===== config.mk =====
export PLATFORM = ihp-sg13g2
export DESIGN_NAME = gpu_apb_cmd_master_flat
export DESIGN_NICKNAME = d
export VERILOG_FILES = /design/src/rtl/gpu_cmd_pkg.sv /design/src/rtl/gpu_apb_cmd_master_if.sv /design/src/rtl/gpu_apb_cmd_master_fifo.sv /design/src/rtl/gpu_apb_cmd_master.sv /design/src/flat_wrapper.sv
export SDC_FILE = /design/constraint.sdc
export NUM_CORES = 1
export LEC_CHECK = 0
export BUFFER_PORTS_ARGS = -buffer_cell sg13g2_buf_2
export CORE_MARGIN = 17
export CORE_UTILIZATION = 28
export CTS_BUF_LIST = sg13g2_buf_16
export DETAILED_ROUTE_END_ITERATION = 8
export SLEW_MARGIN = 40
export SYNTH_ARGS = -nofsm -noshare
export SYNTH_HDL_FRONTEND = slang
export SYNTH_HIERARCHICAL = 1
export SYNTH_SLANG_ARGS = --single-unit
export TNS_END_PERCENT = 5

===== constraint.sdc =====
create_clock -name clk -period 4.29 [get_ports clk]
set_clock_uncertainty 0.1 [all_clocks]
set_input_delay 0.2145 -clock clk [delete_from_list [all_inputs] [get_ports clk]]
set_output_delay 0.2145 -clock clk [all_outputs]
set_load 0.05 [all_outputs]

===== src/rtl/gpu_cmd_pkg.sv =====
// Shared types and constants for the gpu APB command master.
// Command words carry an opcode plus x/y coordinates for the drawing engine.
package gpu_cmd_pkg;

    localparam logic [3:0] CMD_SET_XY1   = 4'b0001;
    localparam logic [3:0] CMD_SET_XY2   = 4'b0010;
    localparam logic [3:0] CMD_DRAW_LINE = 4'b0100;

    localparam int OP_MSB = 31;
    localparam int OP_LSB = 28;
    localparam int Y_MSB  = 18;
    localparam int Y_LSB  = 10;
    localparam int X_MSB  = 9;
    localparam int X_LSB  = 0;

    typedef enum logic [1:0] {
        IDLE,
        SETUP,
        ACCESS
    } apb_state_t;

    typedef struct packed {
        logic [31:0] addr;
        logic [31:0] data;
    } cmd_entry_t;

    function automatic logic [3:0] cmd_opcode(input logic [31:0] word);
        return word[OP_MSB:OP_LSB];
    endfunction

endpackage


===== src/rtl/gpu_apb_cmd_master_if.sv =====
// Command handshake plus APB write bus of the gpu command master.
// The master modport is the DUT view; slave is the upstream/APB environment.
interface gpu_apb_cmd_master_if;

    logic        cmd_valid_i;
    logic [31:0] cmd_addr_i;
    logic [31:0] cmd_data_i;
    logic        cmd_ready_o;
    logic        stall_i;
    logic        pReady_i;
    logic [31:0] pAddr_o;
    logic [31:0] pDataWrite_o;
    logic        pSel_o;
    logic        pEnable_o;
    logic        pWrite_o;
    logic        done_o;
    logic        err_o;
    logic        err_clr_i;
    logic        busy_o;

    modport master (
        input  cmd_valid_i, cmd_addr_i, cmd_data_i, stall_i, pReady_i, err_clr_i,
        output cmd_ready_o, pAddr_o, pDataWrite_o, pSel_o, pEnable_o, pWrite_o,
               done_o, err_o, busy_o
    );

    modport slave (
        output cmd_valid_i, cmd_addr_i, cmd_data_i, stall_i, pReady_i, err_clr_i,
        input  cmd_ready_o, pAddr_o, pDataWrite_o, pSel_o, pEnable_o, pWrite_o,
               done_o, err_o, busy_o
    );

endinterface


===== src/rtl/gpu_apb_cmd_master_fifo.sv =====
// Command FIFO holding address+data pairs; pointers carry an extra wrap bit.
// head_next exposes the entry behind the head so back-to-back transfers can load it.
module cmd_fifo
    import gpu_cmd_pkg::*;
#(
    parameter int DEPTH = 4
) (
    input  logic                       clk,
    input  logic                       n_rst,
    input  logic                       push,
    input  cmd_entry_t                 push_entry,
    input  logic                       pop,
    output cmd_entry_t                 head,
    output cmd_entry_t                 head_next,
    output logic [$clog2(DEPTH):0]     count,
    output logic                       full,
    output logic                       empty
);

    localparam int AW = $clog2(DEPTH);

    cmd_entry_t      mem [DEPTH];
    logic [AW:0]     wr_ptr;
    logic [AW:0]     rd_ptr;
    logic [AW-1:0]   rd_next_idx;
    logic            do_push;
    logic            do_pop;

    assign full        = (wr_ptr[AW] != rd_ptr[AW]) && (wr_ptr[AW-1:0] == rd_ptr[AW-1:0]);
    assign empty       = (wr_ptr == rd_ptr);
    assign count       = wr_ptr - rd_ptr;
    assign do_push     = push && !full;
    assign do_pop      = pop && !empty;
    assign rd_next_idx = rd_ptr[AW-1:0] + 1'b1;
    assign head        = mem[rd_ptr[AW-1:0]];
    assign head_next   = mem[rd_next_idx];

    always_ff @(posedge clk or negedge n_rst) begin
        if (!n_rst) begin
            wr_ptr <= '0;
            rd_ptr <= '0;
        end else begin
            if (do_push) wr_ptr <= wr_ptr + 1'b1;
            if (do_pop)  rd_ptr <= rd_ptr + 1'b1;
        end
    end

    always_ff @(posedge clk) begin
        if (do_push) mem[wr_ptr[AW-1:0]] <= push_entry;
    end

endmodule


===== src/rtl/gpu_apb_cmd_master.sv =====
// APB write initiator draining queued gpu commands, with wait-state timeout and stall.
module gpu_apb_cmd_master #(
    parameter int FIFO_DEPTH = 4,
    parameter int TIMEOUT    = 16
) (
    input  logic                 clk,
    input  logic                 n_rst,
    gpu_apb_cmd_master_if.master bus
);

    import gpu_cmd_pkg::*;

    localparam int CW = $clog2(TIMEOUT + 1);
    localparam int PW = $clog2(FIFO_DEPTH) + 1;
    localparam logic [CW-1:0] WAIT_LIMIT = CW'(TIMEOUT - 1);

    apb_state_t    state;
    apb_state_t    state_next;
    cmd_entry_t    push_entry;
    cmd_entry_t    head;
    cmd_entry_t    head_next;
    logic [PW-1:0] count;
    logic          full;
    logic          empty;
    logic          more_queued;
    logic          xfer_ok;
    logic          timeout_hit;
    logic [CW-1:0] wait_cnt;
    logic [31:0]   addr_q;
    logic [31:0]   data_q;
    logic          done_q;
    logic          err_q;
    logic          sel;
    logic          enable;

    assign push_entry  = '{addr: bus.cmd_addr_i, data: bus.cmd_data_i};
    assign more_queued = (count > PW'(1));
    assign xfer_ok     = (state == ACCESS) && bus.pReady_i;
    assign timeout_hit = (state == ACCESS) && !bus.pReady_i && (wait_cnt >= WAIT_LIMIT);

    cmd_fifo #(.DEPTH(FIFO_DEPTH)) u_fifo (
        .clk        (clk),
        .n_rst      (n_rst),
        .push       (bus.cmd_valid_i),
        .push_entry (push_entry),
        .pop        (xfer_ok || timeout_hit),
        .head       (head),
        .head_next  (head_next),
        .count      (count),
        .full       (full),
        .empty      (empty)
    );

    always_ff @(posedge clk or negedge n_rst) begin
        if (!n_rst) state <= IDLE;
        else        state <= state_next;
    end

    always_comb begin
        state_next = state;
        case (state)
            IDLE:    if (!empty && !bus.stall_i) state_next = SETUP;
            SETUP:   state_next = ACCESS;
            ACCESS: begin
                if (xfer_ok)          state_next = (more_queued && !bus.stall_i) ? SETUP : IDLE;
                else if (timeout_hit) state_next = IDLE;
            end
            default: state_next = IDLE;
        endcase
    end

    always_comb begin
        sel    = (state != IDLE);
        enable = (state == ACCESS);
    end

    // Back-to-back SETUP takes the entry behind the one being popped this edge.
    always_ff @(posedge clk or negedge n_rst) begin
        if (!n_rst) begin
            addr_q <= '0;
            data_q <= '0;
        end else if (state == IDLE && state_next == SETUP) begin
            addr_q <= head.addr;
            data_q <= head.data;
        end else if (state == ACCESS && state_next == SETUP) begin
            addr_q <= head_next.addr;
            data_q <= head_next.data;
        end
    end

    always_ff @(posedge clk or negedge n_rst) begin
        if (!n_rst) begin
            wait_cnt <= '0;
            done_q   <= 1'b0;
            err_q    <= 1'b0;
        end else begin
            done_q <= xfer_ok;
            if (state == ACCESS && !bus.pReady_i && !timeout_hit) begin
                if (wait_cnt != '1) wait_cnt <= wait_cnt + 1'b1;
            end else begin
                wait_cnt <= '0;
            end
            if (timeout_hit)        err_q <= 1'b1;
            else if (bus.err_clr_i) err_q <= 1'b0;
        end
    end

    assign bus.cmd_ready_o  = !full;
    assign bus.pAddr_o      = addr_q;
    assign bus.pDataWrite_o = data_q;
    assign bus.pSel_o       = sel;
    assign bus.pEnable_o    = enable;
    assign bus.pWrite_o     = sel;
    assign bus.done_o       = done_q;
    assign bus.err_o        = err_q;
    assign bus.busy_o       = !empty || (state != IDLE);

endmodule


===== src/flat_wrapper.sv =====
// flat-port wrapper written by rule: the top's interface ports become plain ports
module gpu_apb_cmd_master_flat import gpu_cmd_pkg::*;
#(
    parameter int FIFO_DEPTH = 4,
    parameter int TIMEOUT    = 16
)
  (clk, n_rst, bus_cmd_valid_i, bus_cmd_addr_i, bus_cmd_data_i, bus_stall_i, bus_pReady_i, bus_err_clr_i, bus_cmd_ready_o, bus_pAddr_o, bus_pDataWrite_o, bus_pSel_o, bus_pEnable_o, bus_pWrite_o, bus_done_o, bus_err_o, bus_busy_o);
  gpu_apb_cmd_master_if bus_i ();
  input  logic clk;
  input  logic n_rst;
  input wire logic [$bits(bus_i.cmd_valid_i)-1:0] bus_cmd_valid_i;
  input wire logic [$bits(bus_i.cmd_addr_i)-1:0] bus_cmd_addr_i;
  input wire logic [$bits(bus_i.cmd_data_i)-1:0] bus_cmd_data_i;
  input wire logic [$bits(bus_i.stall_i)-1:0] bus_stall_i;
  input wire logic [$bits(bus_i.pReady_i)-1:0] bus_pReady_i;
  input wire logic [$bits(bus_i.err_clr_i)-1:0] bus_err_clr_i;
  output wire logic [$bits(bus_i.cmd_ready_o)-1:0] bus_cmd_ready_o;
  output wire logic [$bits(bus_i.pAddr_o)-1:0] bus_pAddr_o;
  output wire logic [$bits(bus_i.pDataWrite_o)-1:0] bus_pDataWrite_o;
  output wire logic [$bits(bus_i.pSel_o)-1:0] bus_pSel_o;
  output wire logic [$bits(bus_i.pEnable_o)-1:0] bus_pEnable_o;
  output wire logic [$bits(bus_i.pWrite_o)-1:0] bus_pWrite_o;
  output wire logic [$bits(bus_i.done_o)-1:0] bus_done_o;
  output wire logic [$bits(bus_i.err_o)-1:0] bus_err_o;
  output wire logic [$bits(bus_i.busy_o)-1:0] bus_busy_o;
  assign bus_i.cmd_valid_i = bus_cmd_valid_i;
  assign bus_i.cmd_addr_i = bus_cmd_addr_i;
  assign bus_i.cmd_data_i = bus_cmd_data_i;
  assign bus_i.stall_i = bus_stall_i;
  assign bus_i.pReady_i = bus_pReady_i;
  assign bus_i.err_clr_i = bus_err_clr_i;
  assign bus_cmd_ready_o = bus_i.cmd_ready_o;
  assign bus_pAddr_o = bus_i.pAddr_o;
  assign bus_pDataWrite_o = bus_i.pDataWrite_o;
  assign bus_pSel_o = bus_i.pSel_o;
  assign bus_pEnable_o = bus_i.pEnable_o;
  assign bus_pWrite_o = bus_i.pWrite_o;
  assign bus_done_o = bus_i.done_o;
  assign bus_err_o = bus_i.err_o;
  assign bus_busy_o = bus_i.busy_o;
  gpu_apb_cmd_master #(.FIFO_DEPTH(FIFO_DEPTH), .TIMEOUT(TIMEOUT)) u_core (.clk(clk), .n_rst(n_rst), .bus(bus_i));
endmodule

# Word-level counts from Yosys, hierarchy flattened
# Memory sizes are Yosys's and may differ from the RTL's.
# Cells that the tools add are included.
op_classes:
  n_eq_ne: 8
  add_sub_neg: 5
  reduce_logical: 22
  n_mux: 15
  order_cmp: 2
ops:
  columns: ["op", "count"]
  rows:
  - ["$mux 32", 4]
  - ["$logic_and 1x1->1", 11]
  - ["$mux 5", 2]
  - ["$add 3x1->3 const B", 2]
  - ["$mux 2", 3]
  - ["$pmux 2 s3", 1]
  - ["$reduce_bool 2->1", 3]
  - ["$add 5x1->5 const B", 1]
  - ["$ge 5x4->1 const B", 1]
  - ["$logic_not 1->1", 5]
  - ["$mux 1", 5]
  - ["$ne 5x5->1 const B", 1]
  - ["$eq 2x1->1 const B", 2]
  - ["$eq 3x3->1", 1]
  - ["$gt 3x1->1 const B", 1]
  - ["$sub 3x3->3", 1]
  - ["$add 2x1->2 const B", 1]
  - ["$eq 2x2->1", 1]
  - ["$eq 2x2->1 const B", 1]
  - ["$logic_not 2->1", 1]
  - ["$logic_or 1x1->1", 2]
  - ["$ne 2x2->1 const B", 1]
  - ["$ne 1x1->1", 1]
word_totals:
  regBits: 79
  word_cells: 61
  n_memories: 1
  ram_bits: 256
  in_bits: 70
mem_list:
  columns: ["name", "depth", "word_bits", "read_ports", "rd_clocked_by_memory_dff", "wr", "line", "rtl"]
  rows:
  - ["u_core.u_fifo.mem", 4, 64, 2, 0, 1, "gpu_apb_cmd_master_fifo.sv:22", "cmd_entry_t mem [DEPTH];"]

# Depth between registers and ports, before layout
# Gate-level depths: netlist of run 1.
logic_depth:
  depth_word: 10
  depth_mapped: 11
  depth_no_buf: 8

# Hierarchy
# Netlist of run 1, hierarchy kept.
modules_own_cells:
  columns: ["mod", "seq_area_each_um2", "n_inst", "cells_each", "area_per_inst_um2"]
  rows:
  - ["cmd_fifo", 12835.1, 1, 745, 23643.4]
  - ["gpu_apb_cmd_master", 3527.2, 1, 387, 6271.8]

# Worst setup path before layout of run 1
# OpenSTA, ideal clock, no wires.
synth_timing:
  path_type: "reg-to-reg"
  from: "reg u_core.u_fifo.rd_ptr[1]"
  to: "reg u_core.addr_q[28] (netlist: u_core/bus.pAddr_o[28])"
  slack_ns: 2.881
  path_stages_with_launch: 12
  arrival_time_ns: 1.181
  t_required_ns: 4.062
  synth_period_minus_slack_ns: 1.409
  path_buffers: 4
  path_cell_list: "dfrbpq_1 -> buf_1 -> buf_2 -> nand2_1 -> a21oi_1 -> xnor2_1 -> nor2_1 -> nor3_1 -> buf_4 -> buf_8 -> a21oi_1 -> a22oi_1"
synth_via:
  elab_chain_len: 9
synth_lines:
  columns: ["item", "line", "rtl"]
  rows:
  - ["start, declared", "gpu_apb_cmd_master_fifo.sv:24", "logic [AW:0] rd_ptr;"]
  - ["start signal, assigned", "gpu_apb_cmd_master_fifo.sv:44", "if (do_pop) rd_ptr <= rd_ptr + 1'b1;"]
  - ["$sub 3x3->3 *", "gpu_apb_cmd_master_fifo.sv:31", "assign count = wr_ptr - rd_ptr;"]
  - ["named net u_core.count[2]", "gpu_apb_cmd_master.sv:22", "logic [PW-1:0] count;"]
  - ["$gt 3x1->1 *", "gpu_apb_cmd_master.sv:37", "assign more_queued = (count > PW'(1));"]
  - ["$logic_and 1x1->1 *", "gpu_apb_cmd_master.sv:65", "if (xfer_ok) state_next = (more_queued && !bus.stall_i) ? SETUP : IDLE;"]
  - ["$mux 1 *", "gpu_apb_cmd_master.sv:65", null]
  - ["$mux 2 *", "gpu_apb_cmd_master.sv:65", null]
  - ["$pmux 2 s3 *", "gpu_apb_cmd_master.sv:61", "case (state)"]
  - ["$eq 2x1->1 *", "gpu_apb_cmd_master.sv:82, gpu_apb_cmd_master.sv:85", null]
  - ["$logic_and 1x1->1, on equally long branches", "gpu_apb_cmd_master.sv:82, gpu_apb_cmd_master.sv:85", null]
  - ["$mux 32 or $reduce_bool 2->1 (tied branches)", null, null]
  - ["end signal, assigned", "gpu_apb_cmd_master.sv:83", "addr_q <= head.addr;"]
  - ["end signal, assigned", "gpu_apb_cmd_master.sv:86", "addr_q <= head_next.addr;"]
  - ["end, declared", "gpu_apb_cmd_master.sv:29", "logic [31:0] addr_q;"]
# The timed path passes the listed nets; every way through them passes the cells marked *. The select of a mux whose other input is x is not followed.
# A chain may end at the register's enable or synchronous reset.

==> results of run 1 <==
[placed cells by master, fill, tap and decap left out, types with 2 or more instances in the layout]
cell,n
a22oi_1,64
nand2b_1,7
buf_16,57
nand3_1,4
mux4_1,128
nor2_1,7
nor3_1,4
a21oi_1,66
dfrbpq_1,334
mux2_1,256
inv_1,73
xor2_1,4
o21ai_1,4
nand4_1,2
tiehi,256
dlygate4sd3_1,23
buf_2,143
nor2_2,2
or2_1,2
nand2_1,68
xnor2_1,9
buf_1,130
and2_1,2
[power by group]
group / switching (W) / total (W) / internal, W
clock: 0.000957 / 0.00289 / 0.00193
sequential: 0.000774 / 0.00716 / 0.00639
combinational: 0.00228 / 0.00508 / 0.00280
total: 0.00401 / 0.0151 / 0.0111
[cell type report]
cell class                 instances  area, um^2
clock buffer                      57        2590
clock inverter                     1        7.26
fill                            6459       69200
inverter                          73         397
multi-input combinational        635       11900
sequential                       334       16400
tie                              256        1860
timing repair buffer             296        2620
[worst paths after layout]
kind                                                      from                                       to  slack, ps  cells past startpoint
setup / recovery           u_core/u_fifo/rd_ptr[0]$_DFFE_PN0P_   u_core/bus.pDataWrite_o[2]$_DFFE_PN0P_       1960                      8
hold / removal                              bus_cmd_addr_i[19]       u_core/u_fifo/mem[2][51]$_DFFE_PP_         50                      2
setup reg to reg           u_core/u_fifo/rd_ptr[0]$_DFFE_PN0P_   u_core/bus.pDataWrite_o[2]$_DFFE_PN0P_       1960                      8
hold reg to reg            u_core/u_fifo/wr_ptr[2]$_DFFE_PN0P_      u_core/u_fifo/wr_ptr[2]$_DFFE_PN0P_        180                      1
max in group asynchronous                                n_rst  u_core/bus.pDataWrite_o[27]$_DFFE_PN0P_       3140                      4
min in group asynchronous                                n_rst             u_core/bus.err_o$_DFFE_PN0P_        110                      1
[per-layer routing]
| layer | track usage | up-vias | wire, um |
|---|---|---|---|
| Metal5 | 0 | - | 14 |
| Metal4 | 0.000517 | 2 | 360 |
| Metal3 | 0.106 | 65 | 29500 |
| Metal2 | 0.122 | 4704 | 27400 |
| Metal1 | - | 5389 | - |
[flip-flops by register name (all words and copies together), names as in the netlist]
name and flops:
u_core/wait_cnt 4, u_core/bus.pAddr_o 32, u_core/bus.done_o 1, u_core/state 2
u_core/u_fifo/rd_ptr 3, u_core/bus.err_o 1, u_core/u_fifo/mem 256, u_core/bus.pDataWrite_o 32
u_core/u_fifo/wr_ptr 3
[through the flow]
step           area (um^2)  hold slack [ps]  setup slack, ps  total power, W
2_1_floorplan        31800              164             2880          0.0111
3_3_place_gp         32700              177             1990          0.0122
3_5_place_dp         32700              181             1920          0.0123
4_1_cts              35700            0.490             1920          0.0152
5_1_grt              35700             10.6             1740          0.0158
6_report             35700             54.9             1960          0.0151
[timing repair]
action | CTS | global route
hold endpoints to repair | 50 | 1
hold buffers | 22 | 1
setup endpoints to repair | 0 | 0
==> impl_metrics.tcl, run 1 <==
set metrics [dict create \
    grtUsageTotal 0.0569 \
    clk_latency_ps 280 \
    crit_slowest_cell "buf_1" \
    hold_viol_final 0 \
    cp.required_ps 4330 \
    tns_ps 0 \
    htree_levels 3 \
    period_minus_slack_ps 2330 \
    instances_no_fill 1652 \
    cts_tree "done" \
    io_buffers 140 \
    taps 0 \
    avgRoutedWirePerCell_um 34.7 \
    num_antenna_cells 0 \
    die_area_um2 130000 \
    path_buf_inv 6 \
    clockBufferDepth 3 \
    cp-start-kind "flip-flop" \
    fin_nets 1717 \
    path_common_cell "buf_1" \
    min_period_over_period 0.544 \
    crit_family "buffers and inverters" \
    drt_iter0_drc 320 \
    cts-root-buf "buf_16" \
    yosys_warnings 5 \
    clk_pin_slew_ps 20 \
    io_pins 141 \
    p_per_area_nw_per_um2 424 \
    irDropWorstVdd_mv 5.70 \
    fmax_mhz 429 \
    cellLeakagePower_nw 4580 \
    fp.dieW_um 361 \
    dr.pass1.iters 4 \
    syn_inst 1131 \
    slowest_delay_ps 340 \
    cts_setup_buffers 0 \
    status "complete, no violations" \
    grt_pass1_wl_um 86600 \
    die_y_um 361 \
    rows 85 \
    layout-drive-gt1-share 0.124 \
    critPathMaxFanout 8 \
    drv_fanout 0 \
    cts_resized 0 \
    grt_max_degree 9 \
    maxCapViolCount 0 \
    endpoint_kind "flip-flop" \
    grt_antenna_before_repair 1 \
    place.gp.congestion 0.515 \
    setup-violations-final 0 \
    finalMaxSlewViolations 0 \
    dp_cells 1571 \
    clkSinkCount 334 \
    area_growth_pct 19.4 \
    postRouteAntennaNets 0 \
    critPathKind "flip-flop to flip-flop" \
    vias 10200 \
    start_util 0.285 \
    vias_per_cell 6.15 \
    synth_area_um2 29900 \
    dp_hpwl_um 43900 \
    gr-total-overflow 0 \
    core_area_um2 105000 \
    cp_data_arrival_time_ps 2380 \
    hold_class "primary input to flip-flop" \
    synth_area_per_cell_um2 26.4 \
    wl_um 57400 \
    first_global_vias 11500 \
    final_util 0.341 \
    tightestPinTransition_ps 469 \
    relSlewSlack 0.813 \
    path_cells "buf_1 > buf_1 > buf_1 > buf_1 > buf_1 > mux4_1 > inv_1 > a22oi_1" \
    rsz0062_at_grt "no" \
    drc 0 \
    numCtsBuffers 51 \
]
(Power assumes the default switching activity.)
==> inputs of run 2 (changes only) <==
--- a/config.mk
+++ b/config.mk
@@ -5,6 +5,7 @@
 export SDC_FILE = /design/constraint.sdc
 export NUM_CORES = 1
 export LEC_CHECK = 0
+export ABC_AREA = 1
 export BUFFER_PORTS_ARGS = -buffer_cell sg13g2_buf_2
 export CORE_MARGIN = 17
 export CORE_UTILIZATION = 28
==> constraint.sdc (replaced) <==
create_clock -name clk -period 1.89 [get_ports clk]
set_clock_uncertainty 0.1 [all_clocks]
set_input_delay 0.0945 -clock clk [delete_from_list [all_inputs] [get_ports clk]]
set_output_delay 0.0945 -clock clk [all_outputs]
set_load 0.05 [all_outputs]
==> run 2 against run 1 <==
Effect of this change: combinational power grew 140%; largest cell class unchanged; synthesized cell count increased by 92%; highest routed layer is now Metal4; die area increased by 13%.
==> impl_metrics.tcl, run 2 <==
set metrics [dict create \
    grt_max_degree 9 \
    endpoint_kind "output pin" \
    rows 91 \
    synth_area_per_cell_um2 15.7 \
    min_period_over_period 0.931 \
    fin_nets 2902 \
    start_util 0.284 \
    die_area_um2 147000 \
    grtUsageTotal 0.0702 \
    irDropWorstVdd_mv 38.6 \
    critPathKind "flip-flop to output pin" \
    synth_area_um2 34100 \
    cp_data_arrival_time_ps 1560 \
    largest_register_ffs 256 \
    placed_cell_area_um2 37200 \
    finalMaxSlewViolations 0 \
    path_buf_inv 8 \
    htree_levels 3 \
    drt_iter0_drc 1026 \
    vias_per_cell 6.07 \
    drc 0 \
    fin_area_um2 40900 \
    cellLeakagePower_nw 5130 \
    wl_um 80600 \
    core_area_um2 120000 \
    hold_viol_final 0 \
    tns_ps 0 \
    die_y_um 383 \
    cts_tree "done" \
    layout-drive-gt1-share 0.183 \
    taps 0 \
    setup-violations-final 0 \
    grt_pass1_wl_um 123000 \
    io_pins 141 \
    tightestPinTransition_ps 352 \
    dp_cells 2706 \
    cts-root-buf "buf_16" \
    rsz0062_at_grt "yes" \
    layout_common_cells "nand2_1 (669), dfrbpq_1 (333), buf_1 (294)" \
    first_global_vias 17500 \
    grt_antenna_before_repair 0 \
    clk_latency_ps 290 \
    p_per_area_nw_per_um2 847 \
    crit_slowest_cell "dfrbpq_1" \
    path_cells "xnor2_1 > nand3_1 > buf_2 > buf_8 > buf_2 > buf_2 > buf_2 > inv_1 > inv_1 > buf_2" \
    vias 17200 \
    status "complete, no violations" \
    layout_commonest_cell "nand2_1" \
    cp-start-kind "flip-flop" \
    gr-total-overflow 0 \
    syn_inst 2166 \
    instances_no_fill 2837 \
    numCtsBuffers 51 \
    num_antenna_cells 0 \
    maxCapViolCount 0 \
    relSlewSlack 0.860 \
    cp.required_ps 1700 \
    critPathMaxFanout 7 \
    area_growth_pct 20.2 \
    fill_cells 7872 \
    io_buffers 140 \
    fp.dieW_um 383 \
    postRouteAntennaNets 0 \
    fmax_mhz 568 \
    avgRoutedWirePerCell_um 28.4 \
    dp_hpwl_um 61800 \
    yosys_warnings 5 \
    clk_pin_slew_ps 30 \
    dr.pass1.iters 5 \
    slowest_delay_ps 190 \
    crit_family "buffers and inverters" \
    place.gp.congestion 0.483 \
    drv_fanout 0 \
    clkSinkCount 334 \
    hold_class "primary input to flip-flop" \
    period_minus_slack_ps 1760 \
    path_common_cell "buf_2" \
    clockBufferDepth 3 \
]
[run 2: cell count changes in the layout (fill, tap and decap cells not counted), sizes merged, moves of 4 or more]
cell | previous run | this run
mux4 | 128 | 0
nor2b | 1 | 5
dlygate4sd3 | 23 | 68
nand2b | 7 | 1
nor2 | 9 | 17
a21oi | 66 | 1
nand3 | 4 | 135
nand2 | 68 | 912
mux2 | 256 | 0
nand4 | 2 | 256
inv | 74 | 15
buf | 330 | 564
a22oi | 64 | 256
[run 2: area by class of cell]
class / instances / area (um^2) / area share
inverter: 14 / 78.0 / 0.00191
timing repair buffer: 575 / 5350 / 0.131
sequential: 334 / 16400 / 0.400
tie: 256 / 1860 / 0.0454
clock inverter: 1 / 7.26 / 0.000177
multi-input combinational: 1600 / 14700 / 0.359
clock buffer: 57 / 2590 / 0.0631
[run 2: final timing paths]
kind | from | endpoint | slack [ps] | depth (start not counted)
min | bus_cmd_valid_i | u_core/u_fifo/mem[0][0]$_DFFE_PP_ | 130 | 4
max in group asynchronous | n_rst | u_core/bus.pAddr_o[15]$_DFFE_PN0P_ | 810 | 4
max reg2reg | u_core/u_fifo/wr_ptr[2]$_DFFE_PN0P_ | u_core/bus.pAddr_o[8]$_DFFE_PN0P_ | 140 | 12
min reg2reg | u_core/wait_cnt[0]$_DFF_PN0_ | u_core/wait_cnt[0]$_DFF_PN0_ | 180 | 1
max | u_core/u_fifo/rd_ptr[1]$_DFFE_PN0P_ | bus_cmd_ready_o | 130 | 10
min in group asynchronous | n_rst | u_core/bus.pDataWrite_o[22]$_DFFE_PN0P_ | 310 | 2
[run 2: tightest hold or removal path: cells and delay by family]
kind	cells	cell delay, ps
buf+inv	2	270
simple gates	2	110
[run 2: repair_timing]
item | 4_1_cts | 5_1_grt
hold endpoints to repair | 268 | 0
gates resized for setup | 0 | 8
endpoints found under the setup margin | 1 | 68
setup buffers | 2 | 3
pin swaps | 1 | 2
hold buffers | 68 | 0
[run 2: stage by stage]
| stage | total power (W) | utilization | hold WS, ps | setup WS, ps |
|---|---|---|---|---|
| floorplan | 0.0244 | - | 76.3 | 556 |
| global placement | 0.0277 | 0.310 | 147 | 74.3 |
| detailed placement | 0.0279 | 0.310 | 145 | 52.8 |
| CTS | 0.0347 | 0.341 | 68.2 | 19.0 |
| global route | 0.0367 | 0.342 | 91.6 | -30.7 |
| finish | 0.0347 | 0.342 | 133 | 131 |
[run 2: report_power, final]
group	switching, W	internal (W)
Clock	0.00224	0.00438
Sequential	0.00171	0.0139
Combinational	0.00797	0.00444
[run 2: layer usage]
metal | up-vias | part of all wire | wire length (um) | GRT usage
Metal4 | 0 | 0.026 | 2130 | 0
Metal1 | 8939 | - | - | -
Metal5 | - | 0 | 0 | 0
Metal3 | 385 | 0.47 | 37500 | 0.118
Metal2 | 7902 | 0.51 | 41000 | 0.168
